==> src/rtl/muldiv_unit.sv <==
// muldiv_unit: iterative MIPS32 multiply/divide unit with HI/LO registers.
// Optional MULDIV_FAST_MUL_EN: single-cycle multiplier for MULT/MULTU.
module muldiv_unit (
    input  logic        clk,
    input  logic        reset,
    input  logic        start,
    input  logic [2:0]  op,
    input  logic [31:0] src1,
    input  logic [31:0] src2,
    input  logic        flush,
    output logic        busy,
    output logic        done,
    output logic [31:0] hi,
    output logic [31:0] lo
);

    typedef enum logic [1:0] {IDLE, RUN, FIX} state_t;

    state_t      state, state_nx;
    logic [4:0]  cnt;
    logic [63:0] p;
    logic [31:0] a;
    logic [31:0] raw;
    logic        isdiv, negres, negrem, dzero;

    logic        accept, is_md, is_sgn, is_dv, fast_mul;
    logic [31:0] mag1, mag2;
    logic [32:0] msum;
    logic [33:0] ddiff;
    logic [31:0] drem;
    logic [63:0] mulstep, divstep, pneg;
    logic [31:0] fix_hi, fix_lo;

    assign busy   = (state != IDLE);
    assign accept = start & ~flush & (state == IDLE);
    assign is_md  = ~op[2];
    assign is_sgn = ~op[0];
    assign is_dv  = op[1];
    assign mag1   = (is_sgn & src1[31]) ? (32'd0 - src1) : src1;
    assign mag2   = (is_sgn & src2[31]) ? (32'd0 - src2) : src2;

`ifdef MULDIV_FAST_MUL_EN
    assign fast_mul = is_md & ~is_dv;
`else
    assign fast_mul = 1'b0;
`endif

    // One shift-add or restoring-divide step on the shared 64-bit register
    always_comb begin
        msum    = {1'b0, p[63:32]} + {1'b0, (p[0] ? a : 32'd0)};
        mulstep = {msum, p[31:1]};
        ddiff   = {1'b0, p[63:32], p[31]} - {2'b00, a};
        drem    = ddiff[33] ? {p[62:32], p[31]} : ddiff[31:0];
        divstep = {drem, p[30:0], ~ddiff[33]};
    end

    // Sign correction and divide-by-zero override applied in FIX
    always_comb begin
        pneg = 64'd0 - p;
        if (!isdiv) begin
            fix_hi = negres ? pneg[63:32] : p[63:32];
            fix_lo = negres ? pneg[31:0] : p[31:0];
        end else if (dzero) begin
            fix_hi = raw;
            fix_lo = 32'hFFFF_FFFF;
        end else begin
            fix_hi = negrem ? (32'd0 - p[63:32]) : p[63:32];
            fix_lo = negres ? (32'd0 - p[31:0]) : p[31:0];
        end
    end

    // State register
    always_ff @(posedge clk) begin
        if (reset) state <= IDLE;
        else       state <= state_nx;
    end

    // Next-state logic; flush overrides everything but reset
    always_comb begin
        state_nx = state;
        unique case (state)
            IDLE: if (accept && is_md) state_nx = fast_mul ? FIX : RUN;
            RUN:  if (cnt == 5'd31) state_nx = FIX;
            FIX:  state_nx = IDLE;
            default: state_nx = IDLE;
        endcase
        if (flush) state_nx = IDLE;
    end

    // Operand latch, iteration datapath, HI/LO writes and done pulse
    always_ff @(posedge clk) begin
        if (reset) begin
            cnt    <= 5'd0;
            p      <= 64'd0;
            a      <= 32'd0;
            raw    <= 32'd0;
            isdiv  <= 1'b0;
            negres <= 1'b0;
            negrem <= 1'b0;
            dzero  <= 1'b0;
            hi     <= 32'd0;
            lo     <= 32'd0;
            done   <= 1'b0;
        end else begin
            done <= 1'b0;
            unique case (state)
                IDLE: begin
                    if (accept && is_md) begin
                        a      <= mag2;
                        raw    <= src1;
                        isdiv  <= is_dv;
                        negres <= is_sgn & (src1[31] ^ src2[31]);
                        negrem <= is_sgn & src1[31];
                        dzero  <= (src2 == 32'd0);
                        cnt    <= 5'd0;
                        p      <= {32'd0, mag1};
`ifdef MULDIV_FAST_MUL_EN
                        if (fast_mul)
                            p <= {32'd0, mag1} * {32'd0, mag2};
`endif
                    end else if (accept && op == 3'b100) begin
                        hi <= src1;
                    end else if (accept && op == 3'b101) begin
                        lo <= src1;
                    end
                end
                RUN: begin
                    cnt <= cnt + 5'd1;
                    p   <= isdiv ? divstep : mulstep;
                end
                FIX: begin
                    if (!flush) begin
                        hi   <= fix_hi;
                        lo   <= fix_lo;
                        done <= 1'b1;
                    end
                end
                default: ;
            endcase
        end
    end

endmodule

==> config.mk <==
export PLATFORM = asap7
export DESIGN_NAME = muldiv_unit
export DESIGN_NICKNAME = d
export VERILOG_FILES = /design/src/rtl/muldiv_unit.sv
export SDC_FILE = /design/constraint.sdc
export NUM_CORES = 1
export LEC_CHECK = 0
export ABC_AREA = 1
export ABC_CLOCK_PERIOD_IN_PS = 345
export BUFFER_PORTS_ARGS = -buffer_cell BUFx2_ASAP7_75t_R
export CAP_MARGIN = 5
export CORE_MARGIN = 1
export CORE_UTILIZATION = 44
export CORNER = BC
export CTS_CLUSTER_SIZE = 16
export DETAILED_ROUTE_END_ITERATION = 16
export SYNTH_ARGS = -nofsm -noshare
export SYNTH_HDL_FRONTEND = slang
export SYNTH_SLANG_ARGS = --single-unit
==> constraint.sdc <==
# times in ps, capacitances in fF
create_clock -name clk -period 345 [get_ports clk]
set_clock_uncertainty 10 [all_clocks]
set_input_delay 34.5 -clock clk [delete_from_list [all_inputs] [get_ports clk]]
set_output_delay 34.5 -clock clk [all_outputs]
set_load 3 [all_outputs]
=== Word level (Yosys, flattened, before mapping) ===
Index checks and enable logic that the tools add are counted.

* Reduce and logical (&&, ||, !) cells: 15
* Equality and inequality tests: 12
* Mux-type cells: 30
* Bitwise logic cells: 11
* $add $sub $neg: 8

{| class="wikitable"
|+ Operators by type and width
! kind !! number
|-
| 32-bit two-way mux || 19
|-
| 64-bit two-way mux || 2
|-
| 32-bit one-hot mux with 2 select lines || 2
|-
| 64-bit one-hot mux with 2 select lines || 1
|-
| 1-bit by 32-bit subtractor with 32-bit output, first input constant || 4
|-
| 1-bit by 64-bit subtractor with 64-bit output, first input constant || 1
|-
| 33-bit by 32-bit subtractor with 34-bit output || 1
|-
| 32-bit by 32-bit adder with 33-bit output || 1
|-
| 32-bit logical NOT || 1
|-
| 5-bit one-hot mux with 2 select lines || 1
|-
| 2-bit inequality test, second input constant || 4
|-
| 3-bit equality test, second input constant || 2
|-
| 2-bit by 1-bit inequality test with 1-bit output, second input constant || 3
|-
| 2-bit AND reduction || 3
|-
| 2-bit nonzero test || 3
|-
| 5-bit by 1-bit adder with 5-bit output, second input constant || 1
|-
| 1-bit bitwise AND || 5
|-
| 5-bit equality test, second input constant || 1
|-
| 5-bit two-way mux || 1
|-
| 1-bit inverter || 5
|-
| 5-bit AND reduction || 1
|-
| 2-bit two-way mux || 2
|-
| 2-bit one-hot mux with 2 select lines || 1
|-
| 4-bit AND reduction || 1
|-
| other kinds (7) || 10
|}

* Register bits: 204
* Logic and storage cells: 88
* Bits of input ports: 71
* Output and inout bits: 66

=== Longest topological paths before layout ===
Gate-level depths: netlist of the first run.

* Depth after elaboration: 8
* Gate-level depth with buffers: 16
* Gate-level depth less buffers: 14

=== Worst setup path after synthesis of the first run ===
OpenSTA, ideal clock, no wires.

* Path type: register to register
* Start: register p[0]
* End: register p[51]
* Arrival time: 292.0 ps
* Setup slack: 29.1 ps
* Cell stages (with the launch flop): 16
* Setup time: 13.9 ps
* Data required time: 321.1 ps
* Clock period less this slack: 315.9 ps
* Path buffers: 2
* Cells stage by stage: DFFHQNx1 -> BUFx12f -> BUFx6f -> NOR2x2 -> NAND2x1 -> FAx1 -> NAND3x1 -> AOI21x1 -> AOI21x1 -> INVx2 -> AOI21x1 -> OAI21x1 -> AND2x2 -> NOR2x1 -> OAI21x1 -> AOI21x1

* Cells in the longest elaborated chain, start to end: 4

{| class="wikitable"
|+ RTL lines
! what !! RTL line !! source
|-
| from (decl) || 21 || <nowiki>logic [63:0] p;</nowiki>
|-
| from (signal assigned) || 116 || <nowiki>p <= {32'd0, mag1};</nowiki>
|-
| from (signal assigned) || 129 || <nowiki>p <= isdiv ? divstep : mulstep;</nowiki>
|-
| 32-bit two-way mux || 50 || <nowiki>msum = {1'b0, p[63:32]} + {1'b0, (p[0] ? a : 32'd0)};</nowiki>
|-
| 32-bit by 32-bit adder with 33-bit output || 50 ||
|-
| 64-bit two-way mux || 129 ||
|-
| 64-bit one-hot mux with 2 select lines || 106 || <nowiki>unique case (state)</nowiki>
|}

Every way passes these cells.
A chain may end at the register's enable or synchronous reset.

=== Worst setup path after layout of the first run ===
* Start: register p[0]
* End: register p[54]

Same word-level chain as after synthesis.

==> results of run 1 <==
## cell usage in the layout, fill, tap and decap left out, types with 125 or more instances in the layout
cell type,count
AO21x1,381
INVx1,375
NAND2x1,319
AOI21x1,310
NOR2x1,289
BUFx2,251
OAI21x1,250
DFFHQNx1,202
OA21x2,197
AND2x2,134
XOR2x2,125
## per-stage QoR
stage / power [mW] / setup WS [ps] / hold slack, ps
floorplan: 1.81 / 29.1 / 24.3
global placement: 1.95 / 32.9 / 25.1
detailed placement: 1.96 / 26.2 / 25.4
CTS: 2.75 / 21.5 / 0.285
global route: 2.82 / 7.92 / 2.01
finish: 2.75 / 18.3 / 3.70
## cells by family (layout without fill, tap and decap cells)
group,Yosys count,count (layout),share of synthesized area
compound gates,1185,1185,0.377
simple gates,951,951,0.267
buf+inv,580,768,0.101
flops,204,204,0.177
xor+xnor,157,157,0.0752
fa+ha+maj,5,5,0.00239
## worst register-to-register path, delay by kind of cell, from the launching register on
family                    cells  stage delay, ps
buffers and inverters         3              59
and+or+nand+nor               6              93
xor gates and xnor gates      1              32
DFF                           1              66
AOI/OAI and AO/OA             4              51
## power by group
part | switching (mW) | internal, mW
Clock | 0.352 | 0.439
Sequential | 0.0546 | 0.955
Combinational | 0.560 | 0.394
Total | 0.967 | 1.79
## flip-flops by register name (all words and copies together) (netlist names)
| signal | flops |
|---|---|
| isdiv | 1 |
| negres | 1 |
| dzero | 1 |
| hi | 32 |
| a | 32 |
| lo | 32 |
| negrem | 1 |
| done | 1 |
| p | 64 |
| cnt | 5 |
| state | 2 |
| raw | 32 |
## layer usage
| metal | wire (um) | GRT usage | up-vias |
|---|---|---|---|
| M3 | 4650 | 0.264 | 1741 |
| M1 | - | - | 10500 |
| M5 | 265 | 0.0231 | 2 |
| M7 | 0 | 0 | - |
| M4 | 1070 | 0.0307 | 165 |
| M6 | 0 | 0 | 0 |
| M2 | 3820 | 0.325 | 15100 |
## area by class of cell
| class | instances | area [sq um] | area share |
|---|---|---|---|
| multi-input combinational | 2298 | 242 | 0.672 |
| sequential | 204 | 59.5 | 0.165 |
| timing repair buffer | 348 | 28.0 | 0.0776 |
| inverter | 399 | 18.1 | 0.0501 |
| tap | 253 | 7.38 | 0.0204 |
| clock buffer | 21 | 5.47 | 0.0152 |
## final timing paths
check,startpoint,to,slack [ps],cells past startpoint
setup reg to reg,p[0]$_SDFFE_PP0P_,p[54]$_SDFFE_PP0P_,18,14
setup / recovery,p[0]$_SDFFE_PP0P_,p[54]$_SDFFE_PP0P_,18,14
hold / removal,src2[1],a[1]$_SDFFE_PP0P_,4,4
hold reg to reg,raw[10]$_SDFFE_PP0P_,raw[10]$_SDFFE_PP0P_,26,1
==> results.md, run 1 <==
- Run status: completed
- Flops & latches, synth: 204
- CTS buffer count: 16
- Crit-path max FO: 10
- Yosys warnings: 1
- Async S/R FF share, synth: 0
- Max incr delay on CP: 66 ps
- Count leader, synth: AO21x1
- Critical-path cell list: BUFx3, NOR2x1, XOR2x2, NOR2x1, NAND2x1, INVx1, AOI21x1, AOI21x1, INVx2, NAND2x1, AND2x2, NOR2x1, OAI21x1, AOI21x1
- Port-buffer cells: 136
- Startpoint class of the critical path: flip-flop
- Die ar.: 877 sq um
- Synth cell count leaders: AO21x1 (381), INVx1 (380), NAND2x1 (319)
- Crit path kind: flip-flop to flip-flop
- Worst Path Arrival: 369 ps
- Rows: 101
- CTS sink count: 204
- Placed cell area: 347 sq um
- Max-cap viol count: 0
- Worst Path Required: 387 ps
- Max Slew Vio Count: 0
- Yosys top cell area share: 0.177
- Final Non-Filler Cells: 3523
- Reg clk slew, reported paths: 12 ps
- Pin count of the biggest net entering global routing: 61
- Synth Net Count: 3155
- Die W: 29.6 um
- Vias in the first global route: 24300
- Mapped Avg Cell Area: 0.109 sq um
- DR vias/cell: 7.79
- CTS max path bufs: 3
- Worst-Skew Late Latency: 67 ps
- Area growth, synth to finish: 7.52%
- CTS hold repair buffers: 113
- Tightest Pin Transition: 137 ps
- Initial core utilization: 0.447
- Core ar.: 751 sq um
- Crit path time final: 327 ps
- Gr usage total: 0.132
- Critical Path End Type: flip-flop
- Routed wire per std cell: 2.78 um
- Hold Crit Class: input pin to flip-flop
- Final Util: 0.480
- Synth Instances: 3082
- Max Clock Freq: 3060 MHz
- First-pass GRT wire length: 14.3 mm
- Leak Pwr: 252 nW
- HPWL Detailed: 7.84 mm
- H-tree Lvls: 1
- Post-DRT Antenna Nets: 0
- Synthesized area: 336 sq um
- Worst rel slew slack: 0.571
- CP bufs+invs: 3
- Post-CTS sizing: 0
- Number of buffers added for setup after CTS: 0
- Final period utilization: 0.947
- Setup_tns: 0 ps
- VDD IR max: 3.86 mV
- CTS root buf: BUFx8
- Area contributors post-synth: DFFHQNx1 (18%), AOI21x1 (11%), AO21x1 (9.9%)
- Netlist cell types: 46
- Placed cells: 3389
- Final hold violations: 0
- Share of cells above drive strength 1: 0.292
- Unrepaired setup endpoints after global routing: false
- Initial DRC Count: 434
- Vias: 27400
- Final-report setup violation count: 0
- Synth area leader: DFFHQNx1
- Delay-heaviest family, CP: simple AND/OR/NAND/NOR gates
- Gpl congestion: 0.660
- Fin nets: 3340
- Sequential share of the synthesized area: 0.177
- Fill cell count: 3964
- Finished Cell Area: 361 sq um
- Die height: 29.6 um
- Drt drc: 0
- Synth Flop Type: DFFHQNx1
- # IOs: 137
- Drt total wl: 9.80 mm
- DR pass1 iterations: 4
- CTS tree: built
- Grt total ovfl: 0
- Slowest cell on crit path: DFFHQNx2
- Power Density: 7630 nW/um^2
- Ant diodes: 0
(Power assumes the default switching activity.)
==> inputs of run 2 (changes only) <==
--- a/config.mk
+++ b/config.mk
@@ -9,11 +9,15 @@
 export ABC_CLOCK_PERIOD_IN_PS = 345
 export BUFFER_PORTS_ARGS = -buffer_cell BUFx2_ASAP7_75t_R
 export CAP_MARGIN = 5
+export CELL_PAD_IN_SITES_DETAIL_PLACEMENT = 0
+export CELL_PAD_IN_SITES_GLOBAL_PLACEMENT = 1
 export CORE_MARGIN = 1
 export CORE_UTILIZATION = 44
 export CORNER = BC
 export CTS_CLUSTER_SIZE = 16
 export DETAILED_ROUTE_END_ITERATION = 16
+export PLACE_DENSITY_LB_ADDON = 0.1
+export RECOVER_POWER = 100
 export SYNTH_ARGS = -nofsm -noshare
 export SYNTH_HDL_FRONTEND = slang
 export SYNTH_SLANG_ARGS = --single-unit
==> run 2 against run 1 <==
- the flow now finishes with violations (max-slew violations)
- combinational power is 3.0% higher
- final area hardly changed
- register-to-register slack worse by 8 ps
- first-iteration DRC count is 0.92% lower
- die area stayed put
- total power is 1.2% higher
- core utilization hardly changed
- setup slack worse by 7.9 ps
- critical path type unchanged
- largest cell class unchanged
==> results.md, run 2 (synthesized netlist as in run 1, its figures left out) <==
- CTS root buf: BUFx8
- Most common cell after layout, fill and taps aside: AO21x1
- # IOs: 137
- First-pass GRT wire length: 15.6 mm
- Number of buffers added for setup after CTS: 0
- Gr usage total: 0.147
- Critical-path cell list: BUFx2, BUFx6f, NOR2x2, XOR2x2, NOR2x1, AO21x1, AOI21x1, AOI21x1, INVx2, NAND2x1, AND2x2, NOR2x1, OAI21x1, AOI21x1
- Largest Register: p
- Drt total wl: 10.9 mm
- Power Density: 7730 nW/um^2
- Tightest Pin Transition: 338 ps
- Crit-path max FO: 11
- Finished Cell Area: 361 sq um
- Die height: 29.6 um
- VDD IR max: 4.07 mV
- Setup_tns: 0 ps
- Slowest cell on crit path: DFFHQNx2
- Rows: 101
- Commonest cells after routing, fill and taps aside: AO21x1 (381), INVx1 (378), NAND2x1 (320)
- Design Power: 2.79 mW
- Crit path time final: 335 ps
- CTS sink count: 204
- Core ar.: 751 sq um
- Final-report setup violation count: 0
- H-tree Lvls: 1
- Vias: 28200
- Routed wire per std cell: 3.08 um
- Fin nets: 3345
- Delay-heaviest family, CP: compound AO/OA/AOI/OAI gates
- Run status: complete, but fails checks
- CP most frequent cell: AOI21x1
- CP bufs+invs: 3
- Die W: 29.6 um
- Worst-Skew Late Latency: 69 ps
- CTS max path bufs: 3
- Max-cap viol count: 0
- Failing checks: max-slew violations
- Global Route M4 Usage: 0.0611
- Final Non-Filler Cells: 3528
- Max Clock Freq: 2990 MHz
- GR Util M2: 0.386
- DR vias/cell: 7.99
- Final hold violations: 0
- Initial core utilization: 0.447
- Vias in the first global route: 24600
- Pin count of the biggest net entering global routing: 91
- Critical Path End Type: flip-flop
- Worst Path Required: 385 ps
- Final period utilization: 0.970
- HPWL Detailed: 8.60 mm
- Leak Pwr: 250 nW
- Crit path kind: flip-flop to flip-flop
- Initial DRC Count: 430
- GRT busiest layer: M2
- Fill cell count: 4192
- Gpl congestion: 0.619
- Startpoint class of the critical path: flip-flop
- CTS tree: built
- Multi-input logic area: 242 sq um
- CTS buffer count: 16
- Ant diodes: 0
- Hold_ws: 2.40 ps
- Reg clk slew, reported paths: 14 ps
- Hold Crit Class: input pin to flip-flop
- Placed cell area: 347 sq um
- Die ar.: 877 sq um
- Port-buffer cells: 136
- Placed cells: 3385
- DR pass1 iterations: 4
- Max incr delay on CP: 44 ps
- Max Slew Vio Count: 44
- Max reg flops: 64
- GR Layer Usage M3: 0.262
- Grt total ovfl: 0
- Share of cells above drive strength 1: 0.292
- Post-DRT Antenna Nets: 0
- Drt drc: 0
- Area growth, synth to finish: 7.42%
- Unrepaired setup endpoints after global routing: false
- Reg area: 59.5 sq um
- Worst rel slew slack: -0.0576
- Worst Path Arrival: 375 ps
-- run 2: changes by cell type in the layout (fill, tap and decap cells not counted), sizes merged --
cell	change
BUF	+5
-- run 2: path summary, 6_finish.rpt --
kind,start,to,slack [ps],depth (start not counted)
setup / recovery,p[0]$_SDFFE_PP0P_,p[54]$_SDFFE_PP0P_,10,14
hold / removal,src2[20],a[20]$_SDFFE_PP0P_,2,4
setup reg to reg,p[0]$_SDFFE_PP0P_,p[54]$_SDFFE_PP0P_,10,14
hold reg to reg,raw[1]$_SDFFE_PP0P_,raw[1]$_SDFFE_PP0P_,26,1
-- run 2: layer usage --
| metal | routed length (um) | vias up |
|---|---|---|
| M7 | 0 | - |
| M3 | 4620 | 1861 |
| M6 | 1 | 0 |
| M2 | 4620 | 15700 |
| M5 | 141 | 4 |
| M1 | - | 10500 |
| M4 | 1480 | 129 |
-- run 2: timing repair --
action,CTS,global route
resized for setup,0,0
hold buffers,122,0
endpoints found under the hold margin,99,0
-- run 2: worst min-delay path, delay by kind of cell --
family,cells,cell delay [ps]
AO/OA/AOI/OAI,1,16
buffers and inverters,2,18
XOR/XNOR,1,21
-- run 2: where the power goes --
group | total [mW] | leakage (nW) | switching [mW] | internal [mW]
registers | 1.01 | 33.5 | 0.0539 | 0.954
logic | 0.983 | 211 | 0.581 | 0.401
clock network | 0.797 | 5.28 | 0.367 | 0.430
total | 2.79 | 250 | 1.00 | 1.79
-- run 2: final cells by class --
type,count,share of cell area
clock buffers,21,0.0150
repair buffers,353,0.0774
flip-flops and latches,204,0.165
inverters,399,0.0501
well taps,253,0.0205
multi-input cells,2298,0.672
-- run 2: metrics by stage --
stage,worst slack (ps),utilization
5_1_grt,3.52,0.480
6_report,10.4,0.480
2_1_floorplan,29.1,-
3_5_place_dp,29.3,0.462
4_1_cts,25.7,0.481
3_3_place_gp,32.0,0.462
==> inputs of run 3 (changes only) <==
--- a/config.mk
+++ b/config.mk
@@ -6,11 +6,12 @@
 export NUM_CORES = 1
 export LEC_CHECK = 0
 export ABC_AREA = 1
-export ABC_CLOCK_PERIOD_IN_PS = 345
+export ABC_CLOCK_PERIOD_IN_PS = 355
 export BUFFER_PORTS_ARGS = -buffer_cell BUFx2_ASAP7_75t_R
 export CAP_MARGIN = 5
 export CELL_PAD_IN_SITES_DETAIL_PLACEMENT = 0
 export CELL_PAD_IN_SITES_GLOBAL_PLACEMENT = 1
+export CORE_ASPECT_RATIO = 0.75
 export CORE_MARGIN = 1
 export CORE_UTILIZATION = 44
 export CORNER = BC
==> constraint.sdc (replaced) <==
# times in ps, capacitances in fF
create_clock -name clk -period 355 [get_ports clk]
set_clock_uncertainty 10 [all_clocks]
set_input_delay 35.5 -clock clk [delete_from_list [all_inputs] [get_ports clk]]
set_output_delay 35.5 -clock clk [all_outputs]
set_load 3 [all_outputs]
==> run 3 against run 2 <==
- the run now ends clean
- via count grew 1.4%
- flip-flop and latch count is the same
- total power shrank 3.0%
- non-clock buffer count shrank 13
- sequential power is essentially flat
- global-route usage is essentially flat
==> results.md, run 3 (synthesized netlist as in run 1, its figures left out) <==
- Run status: completed
- Max Slew Vio Count: 0
- Max Clock Freq: 2870 MHz
- Startpoint class of the critical path: flip-flop
- Gr usage total: 0.147
- Die ar.: 878 sq um
- Power Density: 7560 nW/um^2
- Pin count of the biggest net entering global routing: 64
- Port-buffer cells: 136
- H-tree Lvls: 1
- CP most frequent cell: NAND2x1
- Final worst-path setup slack: 6.96 ps
- Reg clk slew, reported paths: 14 ps
- Die height: 25.9 um
- CTS max path bufs: 3
- Setup_tns: 0 ps
- Placed cells: 3347
- Worst R2R Path Depth: 14
- Share of cells above drive strength 1: 0.287
- Reg2reg setup slack: 7 ps
- Drt total wl: 11.1 mm
- Crit-path max FO: 24
- Routed wire per std cell: 3.17 um
- Worst slack, placed: 27.5 ps
- Tightest Pin Transition: 293 ps
- CTS tree: built
- HPWL Detailed: 8.86 mm
- RR Startpoint: p[57]$_SDFFE_PP0P_
- Initial DRC Count: 400
- Final period utilization: 0.980
- Final Non-Filler Cells: 3482
- # IOs: 137
- Crit path time final: 348 ps
- CTS hold repair buffers: 115
- Post-CTS sizing: 0
- Vias in the first global route: 24600
- Crit path kind: flip-flop to flip-flop
- Grt total ovfl: 0
- CTS root buf: BUFx8
- Core ar.: 757 sq um
- Hold path startpoint: src1[25]
- DR vias/cell: 8.21
- Hold depth: 4
- Slowest cell on crit path: DFFHQNx1
- Rows: 88
- Initial core utilization: 0.443
- Worst Path Arrival: 390 ps
- Vias: 28600
- Final-report setup violation count: 0
- Fin nets: 3332
- CTS buffer count: 16
- Gpl congestion: 0.635
- Max incr delay on CP: 64 ps
- Ant diodes: 0
- Worst-Skew Late Latency: 69 ps
- Commonest cells after routing, fill and taps aside: AO21x1 (381), INVx1 (377), NAND2x1 (321)
- Number of buffers added for setup after CTS: 0
- Hold Crit Class: input pin to flip-flop
- Max-cap viol count: 0
- Most common cell after layout, fill and taps aside: AO21x1
- Max reg flops: 64
- Final hold violations: 0
- Post-DRT Antenna Nets: 0
- Unrepaired setup endpoints after global routing: false
- Leak Pwr: 248 nW
- First-pass GRT wire length: 15.7 mm
- Critical-path cell list: INVx4, NAND2x1, NAND2x1, NOR2x2, NAND2x1, NOR2x2, AND2x2, INVx1, OAI21x1, BUFx3, NAND2x1, XOR2x1, OAI21x1, AOI21x1
- FF-to-FF End: p[32]$_SDFFE_PP0P_
- VDD IR max: 3.59 mV
- WHS Endpoint: raw[25]$_SDFFE_PP0P_
- Worst Path Required: 397 ps
- Critical Path End Type: flip-flop
- Area growth, synth to finish: 6.56%
- Drt drc: 0
- CTS sink count: 204
- Worst rel slew slack: 0.0831
- DR pass1 iterations: 5
- Die W: 33.9 um
- Largest Register: p
==> run 3: worst max-delay path: cells and delay by family, from the launching register on <==
kind                   cells  cell delay, ps
flip-flops                 1              64
buffers and inverters      3              56
XOR/XNOR                   1              20
AND/OR/NAND/NOR            7             130
AO/OA/AOI/OAI              3              28
==> run 3: cell type report <==
class / instances / area (sq um)
fill: 4207 / 399
tap: 221 / 6.44
timing repair buffer: 340 / 26.4
multi-input combinational: 2298 / 242
clock buffer: 20 / 5.39
sequential: 204 / 59.5
inverter: 399 / 18.1
==> run 3: power by group <==
group          total (mW)  internal [mW]  leakage [nW]  switching, mW
Sequential          0.985          0.927          33.5         0.0577
Combinational       0.941          0.381           209          0.559
Clock               0.779          0.423          5.34          0.356
==> run 3: metrics by stage <==
step / power, mW / utilization / hold WS, ps / area (sq um)
after detailed placement: 1.92 / 0.456 / 25.4 / 345
after floorplan: 1.76 / - / 24.3 / 336
after CTS: 2.70 / 0.474 / 0.0343 / 359
after global placement: 1.92 / 0.456 / 25.2 / 345
after global routing: 2.77 / 0.472 / 1.74 / 358
final: 2.70 / 0.472 / 3.78 / 358
==> run 3: metal layers <==
metal | part of all wire | global-route usage | wire length [um] | vias up
M2 | 0.44 | 0.399 | 4910 | 16100
M7 | 0 | 0 | 0 | -
M1 | - | - | - | 10400
M5 | 0.014 | 0.0128 | 159 | 0
M4 | 0.14 | 0.0646 | 1520 | 154
M6 | 0 | 0 | 0 | 0
M3 | 0.40 | 0.246 | 4460 | 1927
==> run 3: worst max path at each step <==
stage,startpoint,end,slack [ps],cells after the start
after floorplan,p[0]$_SDFFE_PP0P_,p[51]$_SDFFE_PP0P_,39,15
after global routing,p[57]$_SDFFE_PP0P_,p[32]$_SDFFE_PP0P_,6,14
final,p[57]$_SDFFE_PP0P_,p[32]$_SDFFE_PP0P_,7,14
after CTS,p[0]$_SDFFE_PP0P_,p[56]$_SDFFE_PP0P_,23,14
after global placement,p[0]$_SDFFE_PP0P_,p[56]$_SDFFE_PP0P_,29,15
after detailed placement,p[0]$_SDFFE_PP0P_,p[56]$_SDFFE_PP0P_,28,15
